This design was run with modified .lib files in place of the original ASAP7 PDK's. Gate delays, capacitances and power were changed (see the excerpt below), so these are not the results of the original ASAP7. The PDK's .lef, .gds and wire RC files are unchanged.

==> config.mk <==
export PLATFORM = asap7
export DESIGN_NAME = rr_mux_arbiter
export DESIGN_NICKNAME = d
export VERILOG_FILES = /design/src/rtl/rr_mux_pkg.sv /design/src/rtl/mux4_w.sv /design/src/rtl/rr_mux_arbiter.sv
export SDC_FILE = /design/constraint.sdc
export NUM_CORES = 1
export LEC_CHECK = 0
export BUFFER_PORTS_ARGS = -buffer_cell BUFx4_ASAP7_75t_R
export CORE_UTILIZATION = 40
export CORNER = TC
export CTS_CLUSTER_SIZE = 8
export DETAILED_ROUTE_END_ITERATION = 10
export PLACE_DENSITY = 0.69
export SLEW_MARGIN = 20
export SYNTH_ARGS = -nofsm -noshare
export SYNTH_HDL_FRONTEND = slang
export SYNTH_SLANG_ARGS = --single-unit
export TC_NLDM_LIB_FILES = /design/modified/asap7sc7p5t_AO_RVT_TT_nldm_211120.lib /design/modified/asap7sc7p5t_INVBUF_RVT_TT_nldm_220122.lib /design/modified/asap7sc7p5t_OA_RVT_TT_nldm_211120.lib /design/modified/asap7sc7p5t_SIMPLE_RVT_TT_nldm_211120.lib /design/modified/asap7sc7p5t_SEQ_RVT_TT_nldm_220123.lib
==> constraint.sdc <==
# times in ps, capacitances in fF
create_clock -name clk -period 279 [get_ports clk]
set_input_delay 13.95 -clock clk [delete_from_list [all_inputs] [get_ports clk]]
set_output_delay 13.95 -clock clk [all_outputs]
set_load 1 [all_outputs]
==> src/rtl/rr_mux_pkg.sv <==
// Shared constants and types for the round-robin mux arbiter.
// Latency: n/a (declarations only).
// Backpressure: n/a.
package rr_mux_pkg;

    localparam int N_REQ = 4;
    localparam int SEL_W = 2;

    // Select encodings shared by the arbiter and the word mux
    localparam logic [SEL_W-1:0] SEL_A = 2'b00;
    localparam logic [SEL_W-1:0] SEL_B = 2'b01;
    localparam logic [SEL_W-1:0] SEL_C = 2'b10;
    localparam logic [SEL_W-1:0] SEL_D = 2'b11;

    // Output slot occupancy
    typedef enum logic {
        SLOT_EMPTY = 1'b0,
        SLOT_FULL  = 1'b1
    } slot_state_t;

    // First set request bit scanning last+1, last+2, ... (mod N_REQ).
    // Returns last when no request is set; callers gate on |req anyway.
    function automatic logic [SEL_W-1:0] rr_pick(input logic [N_REQ-1:0] req,
                                                 input logic [SEL_W-1:0] last);
        logic [SEL_W-1:0] idx;
        logic             found;
        rr_pick = last;
        found   = 1'b0;
        for (int k = 1; k <= N_REQ; k++) begin
            idx = last + SEL_W'(k);
            if (!found && req[idx]) begin
                rr_pick = idx;
                found   = 1'b1;
            end
        end
    endfunction

endpackage

==> src/rtl/mux4_w.sv <==
// Combinational 4:1 word mux, select encoding from rr_mux_pkg.
// Latency: 0 cycles (pure combinational).
// Backpressure: none; follows sel directly.
module mux4_w
    import rr_mux_pkg::*;
#(
    parameter int WIDTH = 8
) (
    input  logic [SEL_W-1:0] sel,
    input  logic [WIDTH-1:0] in_a,
    input  logic [WIDTH-1:0] in_b,
    input  logic [WIDTH-1:0] in_c,
    input  logic [WIDTH-1:0] in_d,
    output logic [WIDTH-1:0] y
);

    // Route the selected requester word to the output
    always_comb begin
        y = in_a;
        case (sel)
            SEL_A:   y = in_a;
            SEL_B:   y = in_b;
            SEL_C:   y = in_c;
            SEL_D:   y = in_d;
            default: y = in_a;
        endcase
    end

endmodule

==> src/rtl/rr_mux_arbiter.sv <==
// Round-robin arbiter over four requesters feeding one registered output slot.
// Latency: 1 cycle from gnt to y_valid; one word per cycle when y_ready=1.
// Backpressure: a full slot with y_ready=0 blocks all grants; y_data holds.
module rr_mux_arbiter
    import rr_mux_pkg::*;
#(
    parameter int WIDTH = 8
) (
    input  logic             clk,
    input  logic             rst,
    input  logic [N_REQ-1:0] req,
    input  logic [WIDTH-1:0] in_a,
    input  logic [WIDTH-1:0] in_b,
    input  logic [WIDTH-1:0] in_c,
    input  logic [WIDTH-1:0] in_d,
    output logic [N_REQ-1:0] gnt,
    input  logic             y_ready,
    output logic             y_valid,
    output logic [WIDTH-1:0] y_data,
    output logic [SEL_W-1:0] sel
);

    slot_state_t      state;
    slot_state_t      state_nxt;
    logic [SEL_W-1:0] last;
    logic [SEL_W-1:0] winner;
    logic [WIDTH-1:0] mux_y;
    logic             load;

    assign y_valid = (state == SLOT_FULL);

    // Slot can take a word when empty or being drained this cycle; reset blocks it
    assign load   = (|req) && (!y_valid || y_ready) && !rst;
    assign winner = rr_pick(req, last);
    assign gnt    = load ? (N_REQ'(1) << winner) : '0;

    mux4_w #(
        .WIDTH (WIDTH)
    ) u_mux (
        .sel  (winner),
        .in_a (in_a),
        .in_b (in_b),
        .in_c (in_c),
        .in_d (in_d),
        .y    (mux_y)
    );

    // Slot occupancy next-state: fill on load, drain when read without refill
    always_comb begin
        state_nxt = state;
        case (state)
            SLOT_EMPTY: if (load) state_nxt = SLOT_FULL;
            SLOT_FULL:  if (y_ready && !load) state_nxt = SLOT_EMPTY;
            default:    state_nxt = SLOT_EMPTY;
        endcase
    end

    // Slot occupancy register
    always_ff @(posedge clk) begin
        if (rst) begin
            state <= SLOT_EMPTY;
        end else begin
            state <= state_nxt;
        end
    end

    // Capture the winning word and advance the round-robin pointer
    always_ff @(posedge clk) begin
        if (rst) begin
            y_data <= '0;
            sel    <= SEL_A;
            last   <= SEL_D;
        end else if (load) begin
            y_data <= mux_y;
            sel    <= winner;
            last   <= winner;
        end
    end

endmodule

==> asap7_excerpts/config.mk <==
# Some lines of asap7/config.mk
# The design's config.mk overrides what is set with ?=.
export DONT_USE_CELLS          = *x1p*_ASAP7* *xp*_ASAP7*
export DONT_USE_CELLS          += SDF* ICG*
export IO_PLACER_H             ?= M4
export IO_PLACER_V             ?= M5
export PLACE_DENSITY ?= 0.60
export MIN_ROUTING_LAYER       ?= M2
export MIN_CLK_ROUTING_LAYER   ?= M4
export MAX_ROUTING_LAYER       ?= M7
==> asap7_excerpts/tech.lef <==
# Some lines of asap7/lef/asap7_tech_1x_201209.lef
LAYER M2
  TYPE ROUTING ;
  DIRECTION HORIZONTAL ;
  WIDTH 0.018 ;
  PITCH 0.045 0.036 ;
END M2
LAYER M3
  TYPE ROUTING ;
  DIRECTION VERTICAL ;
  PITCH 0.036 ;
  WIDTH 0.018 ;
END M3
LAYER M4
  TYPE ROUTING ;
  DIRECTION HORIZONTAL ;
  PITCH 0.048 ;
  WIDTH 0.024 ;
END M4
LAYER M5
  TYPE ROUTING ;
  DIRECTION VERTICAL ;
  PITCH 0.048 ;
  WIDTH 0.024 ;
END M5
LAYER M6
  TYPE ROUTING ;
  DIRECTION HORIZONTAL ;
  PITCH 0.064 ;
  WIDTH 0.032 ;
END M6
LAYER M7
  TYPE ROUTING ;
  DIRECTION VERTICAL ;
  PITCH 0.064 ;
  WIDTH 0.032 ;
  TYPE ROUTING ;
  DIRECTION VERTICAL ;
END M7
# Some lines of asap7/lef/asap7sc7p5t_28_R_1x_220121a.lef
SITE asap7sc7p5t
  CLASS CORE ;
  SIZE 0.054 BY 0.270 ;
END asap7sc7p5t
==> asap7_excerpts/setRC.tcl <==
# Some lines of asap7/setRC.tcl
# Resistance in kohm and capacitance in fF, per um of wire. Final timing uses extracted values instead.
set_layer_rc -layer M2 -resistance 4.62311E-02 -capacitance 1.84542E-01
set_layer_rc -layer M3 -resistance 3.63251E-02 -capacitance 1.53955E-01
set_layer_rc -layer M4 -resistance 2.03083E-02 -capacitance 1.89434E-01
set_layer_rc -layer M5 -resistance 1.93005E-02 -capacitance 1.71593E-01
set_layer_rc -layer M6 -resistance 1.18619E-02 -capacitance 1.76146E-01
set_layer_rc -layer M7 -resistance 1.25311E-02 -capacitance 1.47030E-01
set_wire_rc -signal -resistance 3.23151E-02 -capacitance 1.73323E-01
set_wire_rc -clock -resistance 5.13971E-02 -capacitance 1.44549E-01
==> asap7_excerpts/modified/cells.lib <==
/* modified .lib (not the original values) */
/* An excerpt, not the whole library; the values are the modified ones that the flow read. Cells:
   for some kinds of gate, the type with the most instances after synthesis of run 1. Some cells of
   the worst setup path after synthesis of run 1 are included. Some of that path's arcs have their
   delay table, with only the index points near the path's slews and loads. The other tables are
   samples, cut to their first index points. All files have the units and conditions of the first.
   Everything else is left out. */
/* /design/modified/asap7sc7p5t_AO_RVT_TT_nldm_211120.lib (modified) */
library (asap7sc7p5t_AO_RVT_TT_nldm_211120) {
  delay_model : table_lookup;
  capacitive_load_unit (1,ff);
  leakage_power_unit : "1pW";
  time_unit : "1ps";
  voltage_unit : "1V";
  nom_voltage : 0.7;
  lu_table_template (delay_template_7x7_x1) {
    variable_1 : input_net_transition;
    variable_2 : total_output_net_capacitance;
  }
  power_lut_template (power_template_7x7_x1) {
    variable_1 : input_transition_time;
    variable_2 : total_output_net_capacitance;
  }
  cell (AO21x1_ASAP7_75t_R) {
    area : 0.08748;
    leakage_power () {
      value : 92.2131;
    }
    pin (Y) {
      direction : output;
      function : "(A1 * A2) + (B)";
      timing () {
        related_pin : "A2";
        timing_sense : positive_unate;
        timing_type : combinational;
        cell_rise (delay_template_7x7_x1) {
          index_1 ("10, 20");
          index_2 ("0.72, 1.44, 2.88");
          values ( \
            "16.6796, 19.6777, 25.1437", \
            "19.313, 22.3002, 27.7898" \
          );
        }
      }
      internal_power () {
        related_pin : "B";
        when : "(!A1 * !A2)";
        rise_power (power_template_7x7_x1) {
          index_1 ("5, 10");
          index_2 ("0.72, 1.44, 2.88");
          values ( \
            "0.136447, 0.14192, 0.146401", \
            "0.130831, 0.135995, 0.14064" \
          );
        }
      }
    }
    pin (A1) {
      direction : input;
      capacitance : 0.639429;
    }
    pin (A2) {
      direction : input;
      capacitance : 0.655523;
    }
    pin (B) {
      direction : input;
      capacitance : 0.656348;
    }
  }
}
/* /design/modified/asap7sc7p5t_INVBUF_RVT_TT_nldm_220122.lib (modified) */
library (asap7sc7p5t_INVBUF_RVT_TT_nldm_211120) {
  lu_table_template (delay_template_7x7_x1) {
    variable_1 : input_net_transition;
    variable_2 : total_output_net_capacitance;
  }
  cell (BUFx2_ASAP7_75t_R) {
    area : 0.0729;
    leakage_power () {
      value : 178.718;
    }
    pin (Y) {
      direction : output;
      function : "A";
    }
    pin (A) {
      direction : input;
      capacitance : 0.534279;
    }
  }
  cell (BUFx6f_ASAP7_75t_R) {
    area : 0.1458;
    pin (Y) {
      direction : output;
      function : "A";
      timing () {
        related_pin : "A";
        timing_sense : positive_unate;
        timing_type : combinational;
        cell_fall (delay_template_7x7_x1) {
          index_1 ("10, 20");
          index_2 ("5.76, 11.52");
          values ( \
            "21.5311, 25.5999", \
            "25.3572, 29.4264" \
          );
        }
      }
    }
    pin (A) {
      direction : input;
      capacitance : 1.20287;
    }
  }
  cell (INVx1_ASAP7_75t_R) {
    area : 0.04374;
    leakage_power () {
      value : 64.4601;
    }
    pin (Y) {
      direction : output;
      function : "!A";
      timing () {
        related_pin : "A";
        timing_sense : negative_unate;
        timing_type : combinational;
        cell_rise (delay_template_7x7_x1) {
          index_1 ("5, 10");
          index_2 ("0.72, 1.44, 2.88");
          values ( \
            "8.9793, 12.7936, 20.2481", \
            "11.3092, 15.1007, 22.5068" \
          );
        }
      }
    }
    pin (A) {
      direction : input;
      capacitance : 0.68812;
    }
  }
}
/* /design/modified/asap7sc7p5t_OA_RVT_TT_nldm_211120.lib (modified) */
library (asap7sc7p5t_OA_RVT_TT_nldm_211120) {
  lu_table_template (delay_template_7x7_x1) {
    variable_1 : input_net_transition;
    variable_2 : total_output_net_capacitance;
  }
  cell (OA31x2_ASAP7_75t_R) {
    area : 0.2187;
    leakage_power () {
      value : 185.388;
    }
    pin (Y) {
      direction : output;
      function : "(A1 * B1) + (A2 * B1) + (A3 * B1)";
      timing () {
        related_pin : "A1";
        timing_sense : positive_unate;
        timing_type : combinational;
        cell_rise (delay_template_7x7_x1) {
          index_1 ("5, 10");
          index_2 ("1.44, 2.88");
          values ( \
            "23.8344, 27.2868", \
            "25.0632, 28.509" \
          );
        }
      }
    }
    pin (A1) {
      direction : input;
      capacitance : 1.09338;
    }
    pin (A2) {
      direction : input;
      capacitance : 1.09903;
    }
    pin (A3) {
      direction : input;
      capacitance : 1.31891;
    }
    pin (B1) {
      direction : input;
      capacitance : 0.622232;
    }
  }
}
/* /design/modified/asap7sc7p5t_SIMPLE_RVT_TT_nldm_211120.lib (modified) */
library (asap7sc7p5t_SIMPLE_RVT_TT_nldm_211120) {
  lu_table_template (delay_template_7x7_x1) {
    variable_1 : input_net_transition;
    variable_2 : total_output_net_capacitance;
  }
  power_lut_template (power_template_7x7_x1) {
    variable_1 : input_transition_time;
    variable_2 : total_output_net_capacitance;
  }
  cell (AND3x1_ASAP7_75t_R) {
    area : 0.08748;
    leakage_power () {
      value : 115.874;
    }
    pin (Y) {
      direction : output;
      function : "(A * B * C)";
      internal_power () {
        related_pin : "C";
        rise_power (power_template_7x7_x1) {
          index_1 ("5, 10");
          index_2 ("0.72, 1.44");
          values ( \
            "0.195184, 0.203698", \
            "0.188766, 0.19689" \
          );
        }
      }
    }
    pin (A) {
      direction : input;
      capacitance : 0.55437;
    }
    pin (B) {
      direction : input;
      capacitance : 0.519834;
    }
    pin (C) {
      direction : input;
      capacitance : 0.519153;
    }
  }
  cell (AND4x2_ASAP7_75t_R) {
    area : 0.11664;
    pin (Y) {
      direction : output;
      function : "(A * B * C * D)";
      timing () {
        related_pin : "D";
        timing_sense : positive_unate;
        timing_type : combinational;
        cell_rise (delay_template_7x7_x1) {
          index_1 ("5, 10");
          index_2 ("1.44, 2.88, 5.76");
          values ( \
            "26.8879, 30.4335, 36.1816", \
            "27.598, 31.1449, 36.8944" \
          );
        }
      }
    }
    pin (A) {
      direction : input;
      capacitance : 0.558456;
    }
    pin (B) {
      direction : input;
      capacitance : 0.518086;
    }
    pin (C) {
      direction : input;
      capacitance : 0.515762;
    }
    pin (D) {
      direction : input;
      capacitance : 0.531867;
    }
  }
  cell (NAND2x1_ASAP7_75t_R) {
    area : 0.08748;
    leakage_power () {
      value : 73.9008;
    }
    pin (Y) {
      direction : output;
      function : "(!A) + (!B)";
    }
    pin (A) {
      direction : input;
      capacitance : 1.32685;
    }
    pin (B) {
      direction : input;
      capacitance : 1.32704;
    }
  }
  cell (NAND2x2_ASAP7_75t_R) {
    area : 0.1458;
    pin (Y) {
      direction : output;
      function : "(!A) + (!B)";
      timing () {
        related_pin : "A";
        timing_sense : negative_unate;
        timing_type : combinational;
        cell_rise (delay_template_7x7_x1) {
          index_1 ("10, 20");
          index_2 ("5.76, 11.52");
          values ( \
            "23.3968, 36.2585", \
            "27.4802, 40.3732" \
          );
        }
      }
    }
    pin (A) {
      direction : input;
      capacitance : 2.57555;
    }
    pin (B) {
      direction : input;
      capacitance : 2.73296;
    }
  }
  cell (NOR2x1_ASAP7_75t_R) {
    area : 0.08748;
    leakage_power () {
      value : 102.578;
    }
    pin (Y) {
      direction : output;
      function : "(!A * !B)";
      timing () {
        related_pin : "A";
        timing_sense : negative_unate;
        timing_type : combinational;
        cell_rise (delay_template_7x7_x1) {
          index_1 ("5, 10, 20");
          index_2 ("0.72, 1.44");
          values ( \
            "6.45732, 8.40936", \
            "7.50346, 9.4709", \
            "9.16443, 11.3537" \
          );
        }
      }
    }
    pin (A) {
      direction : input;
      capacitance : 1.02139;
    }
    pin (B) {
      direction : input;
      capacitance : 1.03752;
    }
  }
  cell (OR3x1_ASAP7_75t_R) {
    area : 0.08748;
    pin (Y) {
      direction : output;
      function : "(A) + (B) + (C)";
      timing () {
        related_pin : "C";
        timing_sense : positive_unate;
        timing_type : combinational;
        cell_rise (delay_template_7x7_x1) {
          index_1 ("5, 10");
          index_2 ("0.72, 1.44, 2.88");
          values ( \
            "10.4064, 12.677, 16.9649", \
            "11.6901, 13.9861, 18.2806" \
          );
        }
      }
    }
    pin (A) {
      direction : input;
      capacitance : 0.603339;
    }
    pin (B) {
      direction : input;
      capacitance : 0.564123;
    }
    pin (C) {
      direction : input;
      capacitance : 0.564415;
    }
  }
  cell (OR4x1_ASAP7_75t_R) {
    area : 0.10206;
    leakage_power () {
      value : 124.358;
    }
    pin (Y) {
      direction : output;
      function : "(A) + (B) + (C) + (D)";
    }
    pin (A) {
      direction : input;
      capacitance : 0.608098;
    }
    pin (B) {
      direction : input;
      capacitance : 0.562892;
    }
    pin (C) {
      direction : input;
      capacitance : 0.558733;
    }
    pin (D) {
      direction : input;
      capacitance : 0.578577;
    }
  }
}
/* /design/modified/asap7sc7p5t_SEQ_RVT_TT_nldm_220123.lib (modified) */
library (asap7sc7p5t_SEQ_RVT_TT_nldm_220123) {
  lu_table_template (delay_template_7x7) {
    variable_1 : input_net_transition;
    variable_2 : total_output_net_capacitance;
  }
  power_lut_template (passive_power_template_7x1) {
    variable_1 : input_transition_time;
  }
  cell (DFFHQNx1_ASAP7_75t_R) {
    area : 0.2916;
    leakage_power () {
      value : 213.655;
    }
    pin (QN) {
      direction : output;
      function : "IQN";
      timing () {
        related_pin : "CLK";
        timing_sense : non_unate;
        timing_type : rising_edge;
        cell_fall (delay_template_7x7) {
          index_1 ("5, 10");
          index_2 ("2.88, 5.76");
          values ( \
            "44.2087, 53.5284", \
            "45.5123, 54.8324" \
          );
        }
      }
    }
    pin (CLK) {
      direction : input;
      capacitance : 0.526957;
      internal_power () {
        when : "(!D * !QN)";
        fall_power (passive_power_template_7x1) {
          index_1 ("5, 10, 20");
          values ( \
            "0.826325, 0.821383, 0.812889" \
          );
        }
      }
    }
    pin (D) {
      direction : input;
      capacitance : 0.620292;
    }
    ff (IQN,IQNN) {
      clocked_on : "CLK";
      next_state : "!D";
    }
  }
}
(results with the modified .lib)
Cells and area after synthesis of run 1, for the excerpt's cell types.
Cells by type: AO21x1 (number 24, area of all instances 2.100 um^2); AND3x1 (number 20, area of all instances 1.750 um^2); INVx1 (number 15, area of all instances 0.656 um^2); DFFHQNx1 (number 13, area of all instances 3.791 um^2); OA31x2 (number 7, area of all instances 1.531 um^2); BUFx2 (number 7, area of all instances 0.510 um^2); OR4x1 (number 3, area of all instances 0.306 um^2); NAND2x1 (number 3, area of all instances 0.262 um^2); OR3x1 (number 3, area of all instances 0.262 um^2); BUFx6f (number 2, area of all instances 0.292 um^2); NAND2x2 (number 1, area of all instances 0.146 um^2); AND4x2 (number 1, area of all instances 0.117 um^2); NOR2x1 (number 1, area of all instances 0.087 um^2); other types (11) (number 30, area of all instances 2.960 um^2); all cells (number 130, area of all instances 14.770 um^2).

Cell delays on the worst setup path before layout of run 1. OpenSTA, ideal clock, no wires.

Path type: register -> register. Launch clock arrival: 0.0 ps.

Arc by arc: DFFHQNx1 (timing arc CLK to QN, transitions rise to fall, slew at the input 0.0 ps, fanout 5, load 4.19 fF, arc delay 47.1 ps); AO221x1 (timing arc A1 to Y, transitions fall to fall, slew at the input 32.4 ps, fanout 1, load 1.20 fF, arc delay 33.5 ps); BUFx6f (timing arc A to Y, transitions fall to fall, slew at the input 14.1 ps, fanout 8, load 6.06 fF, arc delay 23.3 ps); NAND2x2 (timing arc A to Y, transitions fall to rise, slew at the input 12.6 ps, fanout 10, load 7.10 fF, arc delay 27.4 ps); BUFx6f (timing arc A to Y, transitions rise to rise, slew at the input 42.8 ps, fanout 10, load 7.04 fF, arc delay 30.9 ps); AO21x1 (timing arc A2 to Y, transitions rise to rise, slew at the input 16.8 ps, fanout 1, load 0.55 fF, arc delay 17.8 ps); OR3x1 (timing arc C to Y, transitions rise to rise, slew at the input 8.9 ps, fanout 1, load 0.53 fF, arc delay 10.8 ps); AND4x2 (timing arc D to Y, transitions rise to rise, slew at the input 6.4 ps, fanout 1, load 0.62 fF, arc delay 25.1 ps).

Arrival time: 215.9 ps. Required time: 264.3 ps. Path slack: 48.3 ps.

(results with the modified .lib)
==> run metrics, run 1 <==
Final Max Slew Viols=0; WL M3=145 µm; H-tree levels=1; Via density=5.82; DR WL M4=24 µm; simple-gate share of the synthesized area=0.305; Relative slew margins=0.675; Max Root-Sink Buffers=2; row cnt=22; final net count=221; largest family of logic cells by synthesized area=compound AO/OA/AOI/OAI gates; switch share=0.257; Routed WL=338 µm; Skew-Pair Late Insertion Delay=46 ps; max-cap viol count=0; adder-cell share of the synthesized area=0; Worst-Margin Slew=104 ps; Pint=about 0.23 mW; FMAX=3.73 GHz; Synth Net Count=~170; Initial DRC Count=18; Layout fillers=224; # Post-CTS Setup Buffers=1; status=complete, no violations; Die H=8.08 µm; via count=1,309; sequential cell area fraction in the yosys report=0.257; clk_skew=4.08 ps; Inst Count DP=220; Die W=8.08 µm; Clock Sinks=13; CTS root buffer=BUFx2; first-pass GRT wire length=564 µm; pre-CTS WS=25.9 ps; final weighted congestion of routability-driven global placement=about 0.48; DP Wirelength=284 µm; total chip power=0.306 mW; power density cells=14,400 mW/mm²; Initial Util=0.411; ANT cells=0; area share of xor/xnor cells in the synthesized design=0; Leak Pwr=between 20 and 25 nW; DR DRC count=0; Distinct cells, synth=24; maximum fanout along the worst path=16; Mapped Area=14.8 µm²; Avg Cell Area, Syn=0.114 µm²; Setup TNS=0 ps; critical path data required time=around 270 ps; Seq pwr share=0.337; #FFs+latches synth=13; fin cells=approximately 230; worst min path class=input port to flop; # setup viols final=0; area growth from synthesis to layout=44.0%; total gr overflow=0; Ys Warns=1; post-synthesis compound-gate area fraction=0.332; NetSw=0.0785 mW; Comb pwr share=0.543; wire per inst=between 1.5 and 2 µm; post-cts resize count=0; final worst slack=about 11 ps; CTS tree=done; vias in the first global route=1,345; CTS clock-pin slew for the worst setup and hold paths=29 ps; # IOs=54; Fin. Hold Viols=0; die area=65.2 µm²; Final period util=0.961; WL M2=133 µm; critical path arrival=254 ps; maximum VDD drop=~3.3 mV; Tot GR Track Use=0.0666; clock share of power=0.119; Worst Setup End Kind=output pin; port bufs=53; unrepaired setup endpoints after global routing=no; CTS Buf Count=3; CP Class=flop to output pin; fraction of layout instances using a drive strength above 1=0.519; fin crit period=268 ps; remaining antenna violation count=0; core area=around 36 µm²; hold bufs inserted after CTS=0; Startpoint Class=flop; DR pass1 iterations=2; Post-Syn Instances=130; largest net degree at the start of global routing=18
==> worst max-delay path, cell delays in order, from the launching register on <==
cell	delay [ps]
DFFHQNx1	56
AO221x1	46
BUFx3	39
AND2x2	23
AND3x1	19
BUFx4	25
==> sequential cells by signal, indices dropped and copies added, names as in the netlist <==
signal	cells
sel	2
last	2
y_valid	1
y_data	8
==> per-layer routing <==
layer	part of all wire	global-route usage	vias up
M7	0	0	-
M6	0	0	0
M5	0.10	0.0476	0
M4	0.071	0.0214	35
M3	0.43	0.116	84
M2	0.39	0.145	639
M1	-	-	551
==> synth_stat cells <==
| master | number | area share |
|---|---|---|
| OR4x1 | 3 | 0.021 |
| OA211x2 | 1 | 0.0079 |
| OA21x2 | 2 | 0.014 |
| AND4x2 | 1 | 0.0079 |
| OR2x2 | 2 | 0.012 |
| NOR2x1 | 1 | 0.0059 |
| AOI21x1 | 1 | 0.0079 |
| OA22x2 | 1 | 0.0099 |
| AND2x2 | 16 | 0.095 |
| OAI22x1 | 2 | 0.020 |
| AND3x1 | 20 | 0.12 |
| INVx1 | 15 | 0.044 |
| AO221x1 | 1 | 0.0099 |
| OR3x1 | 3 | 0.018 |
| NAND2x2 | 1 | 0.0099 |
| AO21x1 | 24 | 0.14 |
| AOI22x1 | 1 | 0.0099 |
| BUFx2 | 7 | 0.035 |
| INVx2 | 2 | 0.0079 |
| BUFx6f | 2 | 0.020 |
| OA31x2 | 7 | 0.10 |
| NAND2x1 | 3 | 0.018 |
| DFFHQNx1 | 13 | 0.26 |
| AO21x2 | 1 | 0.0069 |
==> placed cells by master (no fill, tap or decap) <==
master,synthesis,final
NOR2x1,1,1
OAI22x1,2,2
INVx2,2,2
OR3x1,3,3
AO221x1,1,1
BUFx3,0,2
OR4x1,3,3
AOI22x1,1,1
OR2x2,2,2
AO21x1,24,24
INVx1,15,15
AO21x2,1,1
AND2x2,16,16
AND4x2,1,1
OA21x2,2,2
OA31x2,7,7
NAND2x2,1,1
OA211x2,1,1
BUFx4,0,53
NAND2x1,3,3
OA22x2,1,1
BUFx2,7,4
BUFx6f,2,1
AND3x1,20,20
DFFHQNx1,13,13
AOI21x1,1,1
==> power by group through the flow <==
stage	Clock [mW]	Sequential, mW	Combinational (mW)
final	0.0365	0.103	0.166
after global routing	0.0382	0.104	0.172
after CTS	0.0367	0.103	0.167
after detailed placement	0	0.106	0.164
after global placement	0	0.106	0.163
after floorplan	0	0.106	0.129
==> path summary, 6_finish.rpt <==
check | slack (ps) | cells past startpoint | from | endpoint
worst max-delay path | 11 | 5 | last[0]$_SDFFE_PP1P_ | gnt[3]
worst min-delay path | 2 | 3 | y_ready | y_valid$_SDFF_PP0_
worst max register to register | 24 | 7 | last[0]$_SDFFE_PP1P_ | y_data[1]$_SDFFE_PP0P_
worst min register to register | 41 | 1 | sel[1]$_SDFFE_PP0P_ | sel[1]$_SDFFE_PP0P_
==> metrics by stage <==
step	hold WS (ps)	utilization	cell area, µm²
4_1_cts	1.81	0.592	21.3
3_5_place_dp	41.6	0.580	20.8
5_1_grt	0.177	0.592	21.3
6_report	2.28	0.592	21.3
2_1_floorplan	29.1	-	14.8
3_3_place_gp	41.5	0.580	20.8
==> cells by family (layout without fill, tap and decap cells) <==
group,Yosys count,in the layout
and+or+nand+nor,50,50
buffers and inverters,26,77
AOI/OAI and AO/OA,41,41
DFF,13,13
==> layout make-up <==
class,instances,area [µm²],area share
repair buffers,56,5.73,0.269
flip-flops and latches,13,3.79,0.178
well taps,44,1.28,0.0603
inverters,17,0.773,0.0363
multi-input cells,91,9.40,0.442
clock buffers,4,0.292,0.0137
No activity file was read; power rests on OpenSTA's default activity.
==> inputs of run 2 (changes only) <==
--- a/config.mk
+++ b/config.mk
@@ -6,6 +6,7 @@
 export NUM_CORES = 1
 export LEC_CHECK = 0
 export BUFFER_PORTS_ARGS = -buffer_cell BUFx4_ASAP7_75t_R
+export CORE_ASPECT_RATIO = 0.9
 export CORE_UTILIZATION = 40
 export CORNER = TC
 export CTS_CLUSTER_SIZE = 8
(results with the modified .lib)
==> run metrics, run 2 (same netlist as run 1, synthesis figures left out) <==
hold bufs inserted after CTS=0; WL M3=approximately 140 µm; final weighted congestion of routability-driven global placement=roughly 0.48; via count=roughly 1,300; Final period util=0.957; pre-CTS WS=27.0 ps; unrepaired setup endpoints after global routing=no; clk_skew=3.81 ps; DR DRC count=0; fin crit period=about 270 ps; Relative slew margins=0.674; Skew-Pair Late Insertion Delay=around 46 ps; Routed WL=around 340 µm; worst min path class=input port to flop; status=complete, no violations; CTS root buffer=BUFx2; Max Root-Sink Buffers=2; Hold Slack=2.08 ps; final worst slack=roughly 12 ps; core area=between 30 and 40 µm²; port bufs=53; CTS clock-pin slew for the worst setup and hold paths=30 ps; CP Class=flop to output pin; power density cells=between 10,000 and 15,000 mW/mm²; Worst Reg-to-Reg Cells=7; Worst Setup End Kind=output pin; Worst-Margin Slew=104 ps; Die H=7.77 µm; max reg flops=8; Setup TNS=0 ps; biggest registers after layout=y_data: 8 flops, last: 2 flops, sel: 2 flops; total gr overflow=0; total chip power=0.308 mW; Fin. Hold Viols=0; H-tree levels=1; vias in the first global route=about 1,300; CP max stage delay=56 ps; # IOs=54; DP Wirelength=286 µm; max-cap viol count=0; maximum fanout along the worst path=16; ANT cells=0; critical path arrival=253 ps; Clock Sinks=13; wire per inst=1.52 µm; Startpoint Class=flop; CTS tree=done; area growth from synthesis to layout=44.2%; Final Max Slew Viols=0; critical path data required time=265 ps; WL M2=137 µm; Via density=between 5 and 6; Leak Pwr=~21 nW; multi-input logic area=9.40 µm²; CTS Buf Count=3; first-pass GRT wire length=561 µm; row cnt=21; Layout fillers=200; hold path depth=3; Initial Util=0.409; maximum VDD drop=3.26 mV; final net count=roughly 220; DR pass1 iterations=3; # setup viols final=0; largest net degree at the start of global routing=18; DR WL M4=38 µm; FMAX=3.74 GHz; Initial DRC Count=8; commonest non-fill, non-tap cell in the layout=BUFx4; Tot GR Track Use=0.0673; worst path cell trace=AO221x1 -> BUFx3 -> AND2x2 -> AND3x1 -> BUFx4; register area=approximately 3.8 µm²; Biggest register=y_data; die area=roughly 65 µm²; Worst path slowest cell=DFFHQNx1; fraction of layout instances using a drive strength above 1=0.522; most frequent cells in the layout=BUFx4, AO21x1, AND3x1; remaining antenna violation count=0; Die W=8.41 µm
## run 2: changes by cell type in the layout (fill, tap and decap cells not counted)
| cell | before | now |
|---|---|---|
| BUFx3 | 2 | 3 |
## run 2: per-layer routing
metal  share of wire  track usage  vias up
M7                 0            0        -
M2              0.40        0.155      622
M4              0.11       0.0286       30
M1                 -            -      553
M3              0.41        0.118       77
M6                 0            0        0
M5             0.076       0.0327        0
## run 2: stage by stage
step | util | std cells | area [µm²]
2_1_floorplan | - | 130 | 14.8
3_3_place_gp | 0.575 | 218 | 20.8
3_5_place_dp | 0.575 | 218 | 20.8
4_1_cts | 0.590 | 224 | 21.3
5_1_grt | 0.590 | 224 | 21.3
6_report | 0.590 | 224 | 21.3
## run 2: cell type report
| type | instances | share of cell area |
|---|---|---|
| Clock buffer | 4 | 0.0137 |
| Timing Repair Buffer | 57 | 0.273 |
| Sequential cell | 13 | 0.178 |
| Multi-Input combinational cell | 91 | 0.441 |
| Tap cell | 42 | 0.0575 |
| Inverter | 17 | 0.0363 |
## run 2: worst paths after layout
kind / from / endpoint / slack [ps]
worst min-delay path: y_ready / y_valid$_SDFF_PP0_ / 2
worst max-delay path: last[0]$_SDFFE_PP1P_ / gnt[3] / 12
worst min register to register: sel[0]$_SDFFE_PP0P_ / sel[0]$_SDFFE_PP0P_ / 41
worst max register to register: last[0]$_SDFFE_PP1P_ / y_data[5]$_SDFFE_PP0P_ / 28
## run 2: repair_timing
item,4_1_cts,5_1_grt
endpoints found under the hold margin,0,0
setup buffers,2,0
endpoints found under the setup margin,2,0
resized for setup,0,0
## run 2: critical path: cells and delay by family (launching register included)
kind | cells | cell delay [ps]
buffers and inverters | 2 | 63
AO/OA/AOI/OAI | 1 | 45
flip-flops | 1 | 56
AND/OR/NAND/NOR | 2 | 41
## run 2: power by group
group	switching (mW)	internal [mW]
Clock	0.0195	0.0173
Sequential	0.00506	0.0979
Combinational	0.0545	0.113
Total	0.0791	0.229
